## src/rtl/store_align_buffer_if.sv

```systemverilog
// Store-path bundle: EXE/MEM store inputs, hazard/exception flags and the
// data-cache write port. The DUT takes the slave view, the driver the master view.
`ifndef DATA_SIZE
`define DATA_SIZE 32
`endif
`ifndef Store
`define Store 7'b0100011
`endif
`ifndef Load
`define Load 7'b0000011
`endif

interface store_align_buffer_if;
  logic [6:0]            opcode_EXE_MEM;
  logic [2:0]            funct3_EXE_MEM;
  logic                  store_valid;
  logic [`DATA_SIZE-1:0] store_addr;
  logic [`DATA_SIZE-1:0] store_data;
  logic                  Dcache_wreq;
  logic [`DATA_SIZE-1:0] Dcache_waddr;
  logic [`DATA_SIZE-1:0] Dcache_wdata;
  logic [3:0]            Dcache_wstrb;
  logic                  Dcache_wack;
  logic                  store_stall;
  logic                  load_stall;
  logic                  store_misaligned;
  logic                  buf_empty;

  modport slave (
    input  opcode_EXE_MEM, funct3_EXE_MEM, store_valid, store_addr, store_data,
    input  Dcache_wack,
    output Dcache_wreq, Dcache_waddr, Dcache_wdata, Dcache_wstrb,
    output store_stall, load_stall, store_misaligned, buf_empty
  );

  modport master (
    output opcode_EXE_MEM, funct3_EXE_MEM, store_valid, store_addr, store_data,
    output Dcache_wack,
    input  Dcache_wreq, Dcache_waddr, Dcache_wdata, Dcache_wstrb,
    input  store_stall, load_stall, store_misaligned, buf_empty
  );
endinterface

```

## src/rtl/store_align_buffer.sv

```systemverilog
// Store alignment/lane formatting in front of a small in-order write FIFO
// that drains to the data cache, with full and load-hit stall generation.
module store_align_buffer #(
  parameter int BUF_DEPTH = 2
) (
  input logic                 clk,
  input logic                 rst_n,
  store_align_buffer_if.slave sab
);
  localparam int DW    = `DATA_SIZE;
  localparam int PTR_W = (BUF_DEPTH > 1) ? $clog2(BUF_DEPTH) : 1;
  localparam logic [PTR_W:0] DEPTH_C = (PTR_W + 1)'(BUF_DEPTH);

  logic [DW-1:0]    addr_q [BUF_DEPTH];
  logic [DW-1:0]    addr_d [BUF_DEPTH];
  logic [DW-1:0]    data_q [BUF_DEPTH];
  logic [DW-1:0]    data_d [BUF_DEPTH];
  logic [3:0]       strb_q [BUF_DEPTH];
  logic [3:0]       strb_d [BUF_DEPTH];
  logic [PTR_W-1:0] wr_ptr_q, wr_ptr_d;
  logic [PTR_W-1:0] rd_ptr_q, rd_ptr_d;
  logic [PTR_W:0]   count_q, count_d;
  logic             misaligned_q, misaligned_d;

  logic          is_store, is_load, width_ok, aligned, legal;
  logic          full, push, pop, wreq, hit;
  logic [DW-1:0] fmt_data;
  logic [3:0]    fmt_strb;

  // Decode the request, check alignment and place data into byte lanes.
  always_comb begin
    is_store = sab.store_valid && (sab.opcode_EXE_MEM == `Store);
    is_load  = sab.store_valid && (sab.opcode_EXE_MEM == `Load);
    width_ok = 1'b1;
    aligned  = 1'b1;
    fmt_data = sab.store_data;
    fmt_strb = 4'b1111;
    case (sab.funct3_EXE_MEM)
      3'b000: begin
        fmt_data = {4{sab.store_data[7:0]}};
        fmt_strb = 4'b0001 << sab.store_addr[1:0];
      end
      3'b001: begin
        aligned  = ~sab.store_addr[0];
        fmt_data = {2{sab.store_data[15:0]}};
        fmt_strb = sab.store_addr[1] ? 4'b1100 : 4'b0011;
      end
      3'b010: aligned = (sab.store_addr[1:0] == 2'b00);
      default: width_ok = 1'b0;
    endcase
    legal        = is_store && width_ok && aligned;
    misaligned_d = is_store && width_ok && !aligned;
    full         = (count_q == DEPTH_C);
    wreq         = (count_q != '0);
    push         = legal && !full;
    pop          = wreq && sab.Dcache_wack;
  end

  // Next FIFO contents, pointers and occupancy.
  always_comb begin
    addr_d   = addr_q;
    data_d   = data_q;
    strb_d   = strb_q;
    wr_ptr_d = wr_ptr_q;
    rd_ptr_d = rd_ptr_q;
    count_d  = count_q;
    if (push) begin
      addr_d[wr_ptr_q] = {sab.store_addr[DW-1:2], 2'b00};
      data_d[wr_ptr_q] = fmt_data;
      strb_d[wr_ptr_q] = fmt_strb;
      wr_ptr_d         = wr_ptr_q + 1'b1;
    end
    if (pop) rd_ptr_d = rd_ptr_q + 1'b1;
    case ({push, pop})
      2'b10:   count_d = count_q + 1'b1;
      2'b01:   count_d = count_q - 1'b1;
      default: count_d = count_q;
    endcase
  end

  // A load stalls if any occupied slot holds its word address.
  always_comb begin
    logic [PTR_W-1:0] offset;
    hit    = 1'b0;
    offset = '0;
    for (int i = 0; i < BUF_DEPTH; i++) begin
      offset = PTR_W'(i) - rd_ptr_q;
      if (({1'b0, offset} < count_q) &&
          (addr_q[i][DW-1:2] == sab.store_addr[DW-1:2]))
        hit = 1'b1;
    end
  end

  // State registers; reset discards all pending stores.
  always_ff @(posedge clk or negedge rst_n) begin
    if (!rst_n) begin
      for (int i = 0; i < BUF_DEPTH; i++) begin
        addr_q[i] <= '0;
        data_q[i] <= '0;
        strb_q[i] <= '0;
      end
      wr_ptr_q     <= '0;
      rd_ptr_q     <= '0;
      count_q      <= '0;
      misaligned_q <= 1'b0;
    end else begin
      addr_q       <= addr_d;
      data_q       <= data_d;
      strb_q       <= strb_d;
      wr_ptr_q     <= wr_ptr_d;
      rd_ptr_q     <= rd_ptr_d;
      count_q      <= count_d;
      misaligned_q <= misaligned_d;
    end
  end

  // Write port is driven only from the head slot, zeroed while idle.
  assign sab.Dcache_wreq      = wreq;
  assign sab.Dcache_waddr     = wreq ? addr_q[rd_ptr_q] : '0;
  assign sab.Dcache_wdata     = wreq ? data_q[rd_ptr_q] : '0;
  assign sab.Dcache_wstrb     = wreq ? strb_q[rd_ptr_q] : '0;
  assign sab.store_stall      = legal && full;
  assign sab.load_stall       = is_load && hit;
  assign sab.store_misaligned = misaligned_q;
  assign sab.buf_empty        = !wreq;
endmodule

```

## src/flat_wrapper.sv

```systemverilog
// flat-port wrapper written by rule: the top's interface ports become plain ports
module store_align_buffer_flat 
#(
  parameter int BUF_DEPTH = 2
)
  (clk, rst_n, sab_opcode_EXE_MEM, sab_funct3_EXE_MEM, sab_store_valid, sab_store_addr, sab_store_data, sab_Dcache_wack, sab_Dcache_wreq, sab_Dcache_waddr, sab_Dcache_wdata, sab_Dcache_wstrb, sab_store_stall, sab_load_stall, sab_store_misaligned, sab_buf_empty);
  store_align_buffer_if sab_i ();
  input logic clk;
  input logic rst_n;
  input wire logic [$bits(sab_i.opcode_EXE_MEM)-1:0] sab_opcode_EXE_MEM;
  input wire logic [$bits(sab_i.funct3_EXE_MEM)-1:0] sab_funct3_EXE_MEM;
  input wire logic [$bits(sab_i.store_valid)-1:0] sab_store_valid;
  input wire logic [$bits(sab_i.store_addr)-1:0] sab_store_addr;
  input wire logic [$bits(sab_i.store_data)-1:0] sab_store_data;
  input wire logic [$bits(sab_i.Dcache_wack)-1:0] sab_Dcache_wack;
  output wire logic [$bits(sab_i.Dcache_wreq)-1:0] sab_Dcache_wreq;
  output wire logic [$bits(sab_i.Dcache_waddr)-1:0] sab_Dcache_waddr;
  output wire logic [$bits(sab_i.Dcache_wdata)-1:0] sab_Dcache_wdata;
  output wire logic [$bits(sab_i.Dcache_wstrb)-1:0] sab_Dcache_wstrb;
  output wire logic [$bits(sab_i.store_stall)-1:0] sab_store_stall;
  output wire logic [$bits(sab_i.load_stall)-1:0] sab_load_stall;
  output wire logic [$bits(sab_i.store_misaligned)-1:0] sab_store_misaligned;
  output wire logic [$bits(sab_i.buf_empty)-1:0] sab_buf_empty;
  assign sab_i.opcode_EXE_MEM = sab_opcode_EXE_MEM;
  assign sab_i.funct3_EXE_MEM = sab_funct3_EXE_MEM;
  assign sab_i.store_valid = sab_store_valid;
  assign sab_i.store_addr = sab_store_addr;
  assign sab_i.store_data = sab_store_data;
  assign sab_i.Dcache_wack = sab_Dcache_wack;
  assign sab_Dcache_wreq = sab_i.Dcache_wreq;
  assign sab_Dcache_waddr = sab_i.Dcache_waddr;
  assign sab_Dcache_wdata = sab_i.Dcache_wdata;
  assign sab_Dcache_wstrb = sab_i.Dcache_wstrb;
  assign sab_store_stall = sab_i.store_stall;
  assign sab_load_stall = sab_i.load_stall;
  assign sab_store_misaligned = sab_i.store_misaligned;
  assign sab_buf_empty = sab_i.buf_empty;
  store_align_buffer #(.BUF_DEPTH(BUF_DEPTH)) u_core (.clk(clk), .rst_n(rst_n), .sab(sab_i));
endmodule
```

## config.mk

```make
export PLATFORM = asap7
export DESIGN_NAME = store_align_buffer_flat
export DESIGN_NICKNAME = d
export VERILOG_FILES = /design/src/rtl/store_align_buffer_if.sv /design/src/rtl/store_align_buffer.sv /design/src/flat_wrapper.sv
export SDC_FILE = /design/constraint.sdc
export NUM_CORES = 1
export LEC_CHECK = 0
export BUFFER_PORTS_ARGS = -buffer_cell BUFx2_ASAP7_75t_R
export CAP_MARGIN = 30
export CORE_MARGIN = 1
export CORE_UTILIZATION = 40
export CORNER = TC
export CTS_CLUSTER_DIAMETER = 25
export DETAILED_ROUTE_END_ITERATION = 8
export GPL_TIMING_DRIVEN = 0
export HOLD_SLACK_MARGIN = 3.0
export PLACE_DENSITY = 0.63
export SETUP_SLACK_MARGIN = 5.0
export SLEW_MARGIN = 20
export SYNTH_ARGS = -nofsm -noshare
export SYNTH_HDL_FRONTEND = slang
export SYNTH_SLANG_ARGS = --single-unit
export TNS_END_PERCENT = 20
```

## constraint.sdc

```tcl
# times in ps, capacitances in fF
create_clock -name clk -period 467 [get_ports clk]
set_clock_uncertainty 5 [all_clocks]
set_input_delay 23.35 -clock clk [delete_from_list [all_inputs] [get_ports clk]]
set_output_delay 23.35 -clock clk [all_outputs]
set_load 0.5 [all_outputs]
```

==> results.py, run 1 <==
metrics = {
    "run_status": {
        "outcome": "complete, no violations",
    },
    "route": {
        "drt-pass1-iter-count": 4,
        "wl_per_cell_um": 2.490,
        "drc": 0,
        "drtIter0Drc": 242,
        "m2_length_um": 1427,
        "via_per_inst": 7.384,
        "dr_wl_m3_um": 1749,
        "antenna_left": 0,
        "totalWireLength_um": 3707,
        "wl_m4_um": 408,
        "vias": 10995,
    },
    "global_route": {
        "grt_max_degree": 52,
        "track_usage_pct": 11.40,
        "grt_pass1_vias": 9921,
        "grt_first_pass_wirelength_um": 5468,
        "overflow": 0,
    },
    "floorplanning": {
        "die_w_um": 19.86,
        "initial_core_util_pct": 40.82,
        "die-area_um2": 394.6,
        "fp.dieH_um": 19.86,
        "pin_count": 151,
        "core_area_um2": 312.7,
        "num_rows": 65,
    },
    "sta": {
        "maxSlewViolCount": 0,
        "rsz0062_at_grt": "false",
        "setup_viol": 0,
        "fin_ws_ps": 69.78,
        "fmax_mhz": 2518,
        "setup_tns_ps": 0,
        "slew_headroom_pct": 25.27,
        "tightestPinTransition_ps": 239.1,
        "fin_crit_ps": 397.2,
        "hold_viol": 0,
        "finalCritPeriodShare_pct": 85.06,
    },
    "placed_design": {
        "dp_slack_ps": 141.6,
        "hpwl_um": 2711,
        "place_congestion": 0.5746,
        "port-buffer-count": 148,
    },
    "yosys": {
        "yosys-top-cells-area": "DFFASRHQNx1 (41%), XNOR2x2 (7.8%), OA21x2 (7.7%), OR4x1 (7.7%), OA211x2 (6.9%)",
        "synthTopCellsByCount": "DFFASRHQNx1 (137), INVx1 (130), OA21x2 (96), OR4x1 (96), NAND2x1 (87)",
        "synth-seq-area-share_pct": 40.68,
        "syn-cell-area_um2": 127.7,
        "synthArstFlopShare_pct": 100.0,
        "netlist.area_leader.share_pct": 40.68,
        "synth_top_area_cell": "DFFASRHQNx1",
        "yosysMostFrequentCell": "DFFASRHQNx1",
        "synth_cell_types": 29,
        "ys.flop_type": "DFFASRHQNx1",
        "ys_ff_latch": 137,
        "post_synth_inst_count": 938,
        "synth_area_per_cell_um2": 0.1361,
        "yosysWarningCount": 1,
    },
    "clock_tree": {
        "cts-hold-fix-buffers": 100,
        "post_cts_resized": 0,
        "htree_levels": 4,
        "cts.sink_count": 137,
        "postCtsSetupBuffers": 0,
        "cts_inserted_buffers": 17,
        "clk_pin_slew_ps": 16,
        "root_buffer": "BUFx4",
        "clockBufferDepth": 2,
        "cts_tree": "done",
        "clk_latency_ps": 87,
    },
    "worst_setup_path": {
        "arrival_ps": 369,
        "required_ps": 439,
        "critPathLaunchType": "flop",
        "cp-end-kind": "output port",
        "cp_max_fo": 3,
        "worstSetupPathType": "flop to output port",
    },
    "worst_hold_path": {
        "hp-class": "input pin to flop",
    },
    "cells_and_area": {
        "final_nets": 1424,
        "final_util_pct": 51.75,
        "fillers": 1733,
        "diodes": 0,
        "drive_gt1_share_pct": 46.06,
        "area_growth_pct": 26.78,
    },
    "power": {
        "internal-power_w": 0.0005266,
        "pwr-share-clk_pct": 46.3,
        "p_switching_w": 0.0002457,
        "seqPwrFrac_pct": 33.1,
        "powerDensity_nw_per_um2": 4773,
        "switching_share_pct": 31.81,
        "share_comb_of_total_power_pct": 20.6,
        "ir_drop_v": 0.002200,
        "power.leakage_nw": 139.6,
    },
    "job": {
        "drv_cap": 0,
    },
}
==> power by group through the flow <==
stage                     sequential, W  combinational (W)  clock, W
after floorplan                0.000261          0.0000973         0
after global placement         0.000262           0.000140         0
after detailed placement       0.000262           0.000143         0
after CTS                      0.000256           0.000158  0.000359
after global routing           0.000256           0.000166  0.000370
final                          0.000256           0.000159  0.000357
==> cell families (layout without fill, tap and decap cells) <==
family | count (synthesis) | count (layout) | synth area share [%]
AOI/OAI and AO/OA | 244 | 244 | 20.83
and+or+nand+nor | 274 | 274 | 20.68
DFF | 137 | 137 | 40.68
other | 2 | 139 | 0.06852
xor gates and xnor gates | 62 | 62 | 7.789
buffers and inverters | 219 | 503 | 9.947
==> cell type report <==
class / count / area, um^2 / share of cell area (%)
Timing Repair Buffer: 252 / 19.14 / 11.83
Clock inverter: 8 / 0.6853 / 0.4234
Tie cell: 139 / 6.080 / 3.756
Inverter: 130 / 5.686 / 3.513
Clock buffer: 24 / 4.578 / 2.829
Buffer: 89 / 7.013 / 4.333
Sequential cell: 137 / 51.93 / 32.09
Multi-Input combinational cell: 580 / 62.94 / 38.89
Tap cell: 130 / 3.791 / 2.342
==> cells in the final DEF, fill, tap and decap left out, types with 2 or more instances in the layout <==
cell,n
BUFx24,2
TIELOx1,2
OR4x1,96
BUFx2,325
BUFx8,3
BUFx3,8
AND2x2,16
INVx4,4
XNOR2x2,62
AOI21x1,49
OA211x2,76
INVx3,3
OR3x1,5
AND4x1,49
AO21x1,19
AND3x1,5
OA21x2,96
BUFx10,19
DFFASRHQNx1,137
NOR2x1,4
INVx1,130
OR5x1,7
TIEHIx1,137
OR2x2,2
BUFx6f,5
NAND2x1,87
==> routing by layer <==
metal	share of wire (%)	track usage [%]	up-vias
M7	0	0	-
M2	38	27.49	6166
M6	0	0	0
M4	11	3.244	115
M3	47	22.18	782
M1	-	-	3932
M5	3.3	2.927	0
==> path summary, 6_finish.rpt <==
kind                               startpoint                end  slack [ps]  depth (start not counted)
min in group asynchronous               rst_n  u_core.addr_q[17]          22                          6
max in group asynchronous               rst_n  u_core.data_q[42]         359                          5
min reg2reg                 u_core.data_q[19]  u_core.data_q[19]          52                          1
min                        sab_store_data[30]  u_core.data_q[30]           8                          5
max reg2reg                 u_core.count_q[1]  u_core.addr_q[47]         152                          6
max                         u_core.addr_q[57]     sab_load_stall          70                          6
==> worst max-delay path, cell delays in order (launching register included) <==
cell and delay [ps]:
DFFASRHQNx1 69, XNOR2x2 43, OR4x1 38, OR5x1 48
OR4x1 42, AOI211x1 18, BUFx2 23
==> state kept, by name, summed over array words and instances, names as in the netlist <==
register and count:
u_core.addr_q 60, u_core.count_q 2, u_core.data_q 64, u_core.rd_ptr_q 1
u_core.sab.store_misaligned 1, u_core.strb_q 8, u_core.wr_ptr_q 1
==> through the flow <==
step / area [um^2] / total power [W] / hold WS [ps] / instances
floorplan: 133.7 / 0.0003582 / -2.813 / 1075
global placement: 148.2 / 0.0004022 / 52.43 / 1353
detailed placement: 149.2 / 0.0004045 / 36.36 / 1355
CTS: 161.7 / 0.0007729 / 3.114 / 1487
global route: 161.9 / 0.0007924 / 3.868 / 1489
finish: 161.9 / 0.0007725 / 7.683 / 1489
No activity file was read; power rests on OpenSTA's default activity.
==> inputs of run 2 (changes only) <==
--- a/config.mk
+++ b/config.mk
@@ -10,6 +10,7 @@
 export CORE_MARGIN = 1
 export CORE_UTILIZATION = 40
 export CORNER = TC
+export CTS_BUF_LIST = BUFx8_ASAP7_75t_R
 export CTS_CLUSTER_DIAMETER = 25
 export DETAILED_ROUTE_END_ITERATION = 8
 export GPL_TIMING_DRIVEN = 0
==> run 2 against run 1 <==
  * Via count fell by 5.1%
  * Worst setup slack improved by 22 ps
  * Worst hold slack lost 1.6 ps
  * Sequential power about the same
  * Global-route usage decreased by 0.43 points
  * Non-clock buffer count decreased by 95
  * Combinational power down 9%
  * Register-to-register slack hardly changed
  * Core utilization fell by 2.5 points
  * Final cell count fell by 6.4%
  * Largest cell class unchanged
==> results.py, run 2 (synthesized netlist as in run 1, its figures left out) <==
metrics = {
    "run_status": {
        "outcome": "complete, no violations",
    },
    "route": {
        "drc": 0,
        "totalWireLength_um": 3567,
        "drt-pass1-iter-count": 4,
        "wl_per_cell_um": 2.559,
        "drtIter0Drc": 265,
        "vias": 10438,
        "antenna_left": 0,
        "via_per_inst": 7.488,
    },
    "power": {
        "internal-power_w": 0.0004629,
        "power.leakage_nw": 131.4,
        "share_comb_of_total_power_pct": 20.8,
        "switching_share_pct": 33.64,
        "powerDensity_nw_per_um2": 4529,
        "seqPwrFrac_pct": 36.6,
        "ir_drop_v": 0.001882,
        "p_switching_w": 0.0002347,
        "power_w": 0.0006977,
        "pwr-share-clk_pct": 42.6,
    },
    "worst_hold_path": {
        "hp-class": "input pin to flop",
    },
    "worst_setup_path": {
        "cp-end-kind": "output port",
        "ff2ff_setup_slack_ps": 153,
        "critPathLaunchType": "flop",
        "cp_max_fo": 3,
        "worstSetupPathType": "flop to output port",
        "arrival_ps": 347,
        "required_ps": 439,
    },
    "cells_and_area": {
        "final_common_cell": "BUFx2",
        "top_register": "u_core.data_q",
        "layout.cells.most_common_list": "BUFx2 (229), DFFASRHQNx1 (137), TIEHIx1 (137)",
        "top_regs": "u_core.data_q x64, u_core.addr_q x60, u_core.strb_q x8",
        "area_growth_pct": 20.68,
        "drive_gt1_share_pct": 41.93,
        "diodes": 0,
        "fillers": 1721,
        "final_nets": 1329,
        "largest_reg_flops": 64,
    },
    "sta": {
        "hold_viol": 0,
        "slew_headroom_pct": 30.83,
        "setup_viol": 0,
        "fin_crit_ps": 375.5,
        "holdWs_ps": 6.056,
        "fmax_mhz": 2663,
        "setup_tns_ps": 0,
        "rsz0062_at_grt": "false",
        "tightestPinTransition_ps": 221.3,
        "maxSlewViolCount": 0,
        "fin_ws_ps": 91.46,
        "finalCritPeriodShare_pct": 80.41,
    },
    "floorplanning": {
        "num_rows": 65,
        "core_area_um2": 312.7,
        "die_w_um": 19.86,
        "fp.dieH_um": 19.86,
        "pin_count": 151,
        "initial_core_util_pct": 40.82,
        "die-area_um2": 394.6,
    },
    "global_route": {
        "overflow": 0,
        "use_m2_pct": 26.78,
        "track_usage_pct": 10.97,
        "use_m3_pct": 21.31,
        "grt_first_pass_wirelength_um": 5251,
        "grtUsagem4_pct": 3.073,
        "grt_busiest_layer": "M2",
        "grt_pass1_vias": 9391,
        "grt_max_degree": 52,
    },
    "clock_tree": {
        "clockBufferDepth": 2,
        "cts_tree": "done",
        "clk_pin_slew_ps": 18,
        "htree_levels": 4,
        "root_buffer": "BUFx8",
        "cts_inserted_buffers": 17,
        "clk_latency_ps": 65,
        "cts.sink_count": 137,
    },
    "placed_design": {
        "place_congestion": 0.5746,
        "dp_slack_ps": 141.6,
        "hpwl_um": 2711,
        "port-buffer-count": 148,
    },
    "job": {
        "drv_cap": 0,
    },
}
==> run 2: power by group through the flow <==
stage | sequential, W | clock [W] | combinational [W]
floorplan | 0.000261 | 0 | 0.0000973
global placement | 0.000262 | 0 | 0.000140
detailed placement | 0.000262 | 0 | 0.000143
CTS | 0.000256 | 0.000299 | 0.000144
global route | 0.000256 | 0.000309 | 0.000152
finish | 0.000255 | 0.000297 | 0.000145
==> run 2: critical path, cell delays in order (launching register included) <==
cell and delay [ps]:
DFFASRHQNx1 70, XNOR2x2 43, OR4x1 38, OR5x1 49, OR4x1 41, AOI211x1 18, BUFx2 23
==> run 2: per-layer routing <==
| layer | wire length, um | part of all wire, % |
|---|---|---|
| M2 | 1389 | 39 |
| M3 | 1679 | 47 |
| M4 | 383 | 11 |
| M5 | 114 | 3.2 |
| M6 | 0 | 0 |
| M7 | 0 | 0 |
==> run 2: through the flow <==
step | utilization, % | instance area [um^2] | instances
2_1_floorplan | - | 133.7 | 1075
3_3_place_gp | 47.40 | 148.2 | 1353
3_5_place_dp | 47.69 | 149.2 | 1355
4_1_cts | 49.26 | 154.1 | 1394
5_1_grt | 49.26 | 154.1 | 1394
6_report | 49.26 | 154.1 | 1394
==> run 2: worst paths after layout <==
kind / startpoint / endpoint / depth (start not counted)
worst max-delay path: u_core.addr_q[57] / sab_load_stall / 6
worst min-delay path: sab_store_addr[13] / u_core.addr_q[45] / 3
min in group asynchronous: rst_n / u_core.addr_q[17] / 5
max in group asynchronous: rst_n / u_core.data_q[32] / 5
worst max register to register: u_core.count_q[1] / u_core.addr_q[49] / 6
worst min register to register: u_core.data_q[19] / u_core.data_q[19] / 1
==> run 2: final cells by class <==
class	instances	area (um^2)	area share, %
multi-input combinational	580	62.94	40.85
sequential	137	51.93	33.71
timing repair buffer	157	12.22	7.930
buffer	89	7.013	4.552
tie	139	6.080	3.946
inverter	130	5.686	3.691
tap	130	3.791	2.460
clock buffer	20	3.499	2.271
clock inverter	12	0.9040	0.5867
==> run 2: what timing repair did <==
| item | 4_1_cts | 5_1_grt |
|---|---|---|
| setup buffers | 0 | 0 |
| hold buffers | 7 | 0 |
| endpoints found under the hold margin | 49 | 0 |
| gates resized for setup | 0 | 0 |
==> inputs of run 3 (changes only) <==
==> constraint.sdc (replaced) <==
# times in ps, capacitances in fF
create_clock -name clk -period 347 [get_ports clk]
set_clock_uncertainty 5 [all_clocks]
set_input_delay 17.35 -clock clk [delete_from_list [all_inputs] [get_ports clk]]
set_output_delay 17.35 -clock clk [all_outputs]
set_load 0.5 [all_outputs]
==> run 3 against run 2 <==
  * The flow now finishes with violations (setup timing)
  * Worst hold slack got worse by 0.55 ps
  * First-iteration DRC count decreased by 11%
  * Core utilization increased by 1.3 points
  * Routed wire length increased by 0.93%
  * Sequential share of layout area decreased by 0.86 points
  * Sequential cell count unchanged
  * Worst setup slack got worse by 100 ps
  * Critical path depth unchanged
  * Clock power increased by 34%
  * Power increased by 36%
  * Register-to-register slack got worse by 110 ps
==> results.py, run 3 (synthesized netlist as in run 1, its figures left out) <==
metrics = {
    "placed_design": {
        "hpwl_um": 2711,
        "dp_slack_ps": 27.62,
        "port-buffer-count": 148,
        "place_congestion": 0.5746,
    },
    "route": {
        "m2_length_um": 1388,
        "drc": 0,
        "antenna_left": 0,
        "drt-pass1-iter-count": 4,
        "via_per_inst": 7.410,
        "vias": 10692,
        "dr_wl_m3_um": 1706,
        "totalWireLength_um": 3600,
        "drtIter0Drc": 236,
        "wl_m4_um": 393,
        "wl_per_cell_um": 2.495,
    },
    "global_route": {
        "grtUsagem4_pct": 3.013,
        "track_usage_pct": 11.06,
        "use_m3_pct": 21.66,
        "overflow": 0,
        "grt_max_degree": 52,
        "grt_first_pass_wirelength_um": 5312,
        "grt_busiest_layer": "M2",
        "use_m2_pct": 26.98,
        "grt_pass1_vias": 9576,
    },
    "worst_setup_path": {
        "worstSetupPathType": "flop to output port",
        "critPathLaunchType": "flop",
        "cp_max_fo": 3,
        "required_ps": 325,
        "arrival_ps": 336,
        "endpoint": "sab_load_stall",
        "r2r_end": "u_core.addr_q[56]",
        "worstRegToRegCells": 6,
        "ff2ff_setup_slack_ps": 45,
        "cp-end-kind": "output port",
        "cp-startpoint": "u_core.addr_q[42]",
        "r2r_start": "u_core.count_q[1]",
    },
    "floorplanning": {
        "die_w_um": 19.86,
        "die-area_um2": 394.6,
        "initial_core_util_pct": 40.82,
        "fp.dieH_um": 19.86,
        "core_area_um2": 312.7,
        "num_rows": 65,
        "pin_count": 151,
    },
    "sta": {
        "tightestPinTransition_ps": 231.0,
        "setup_tns_ps": -11.58,
        "slew_headroom_pct": 27.81,
        "fmax_mhz": 2789,
        "hold_viol": 0,
        "fin_ws_ps": -11.58,
        "holdWs_ps": 5.506,
        "fin_crit_ps": 358.6,
        "maxSlewViolCount": 0,
        "finalCritPeriodShare_pct": 103.3,
        "rsz0062_at_grt": "true",
        "setup_viol": 1,
    },
    "worst_hold_path": {
        "hp-class": "input pin to flop",
    },
    "cells_and_area": {
        "layout.cells.most_common_list": "BUFx2 (258), DFFASRHQNx1 (137), TIEHIx1 (137)",
        "largest_reg_flops": 64,
        "final_nets": 1378,
        "diodes": 0,
        "area_growth_pct": 23.85,
        "top_register": "u_core.data_q",
        "drive_gt1_share_pct": 44.17,
        "final_common_cell": "BUFx2",
        "top_regs": "u_core.data_q x64, u_core.addr_q x60, u_core.strb_q x8",
    },
    "clock_tree": {
        "cts_tree": "done",
        "cts.sink_count": 137,
        "root_buffer": "BUFx8",
        "cts_inserted_buffers": 17,
        "clk_latency_ps": 65,
        "clk_pin_slew_ps": 17,
        "htree_levels": 4,
        "clockBufferDepth": 2,
    },
    "run_status": {
        "violations": "setup timing",
        "outcome": "finished, violations left",
    },
    "job": {
        "drv_cap": 0,
    },
    "power": {
        "ir_drop_v": 0.002580,
        "powerDensity_nw_per_um2": 5992,
        "power_w": 0.0009474,
        "power.leakage_nw": 137.5,
    },
}
run 3: area by class of cell:
type | instances | area, um^2
fill | 1734 | 154.6
multi-input combinational | 580 | 63.00
sequential | 137 | 51.93
timing repair buffer | 207 | 16.10
buffer | 88 | 7.115
tie | 139 | 6.080
inverter | 130 | 5.686
tap | 130 | 3.791
clock buffer | 20 | 3.499
clock inverter | 12 | 0.9040
run 3: per-layer routing:
layer | share of wire, % | up-vias
M5 | 3.1 | 0
M1 | - | 3840
M4 | 11 | 107
M6 | 0 | 0
M7 | 0 | -
M3 | 47 | 741
M2 | 39 | 6004
run 3: power breakdown:
part | switching (W) | leakage, nW | internal (W) | total, W
Sequential | 0.00000825 | 22.8 | 0.000336 | 0.000344
Combinational | 0.000117 | 109 | 0.0000868 | 0.000204
Clock | 0.000192 | 5.75 | 0.000207 | 0.000399
Total | 0.000317 | 137 | 0.000630 | 0.000947
run 3: worst min path at each step:
stage               slack (ps)  depth (start not counted)                end               start
global route                 3                          3  u_core.addr_q[30]  sab_store_addr[30]
floorplan                   -9                          0  u_core.addr_q[10]               rst_n
CTS                          4                          3  u_core.addr_q[30]  sab_store_addr[30]
detailed placement          30                          1  u_core.addr_q[44]               rst_n
finish                       6                          3  u_core.addr_q[30]  sab_store_addr[30]
global placement            52                          1  u_core.data_q[18]   u_core.data_q[18]
run 3: critical path: stages, from the launching register on:
cell	delay, ps
DFFASRHQNx1	69
XNOR2x2	42
OR4x1	40
OR4x1	38
OR4x1	42
AOI211x1	18
BUFx3	22
run 3: metrics by stage:
step	std cells	instance area, um^2	utilization (%)
after floorplan	1075	133.7	-
after global placement	1353	148.2	47.40
after detailed placement	1355	149.2	47.69
after CTS	1440	157.7	50.42
after global routing	1443	158.1	50.55
final	1443	158.1	50.55
run 3: what timing repair did:
item | 4_1_cts | 5_1_grt
setup buffers | 11 | 4
gates resized for setup | 5 | 3
hold buffers | 42 | 0
pin swaps | 4 | 2
setup endpoints to repair | 31 | 28
hold endpoints to repair | 114 | 0
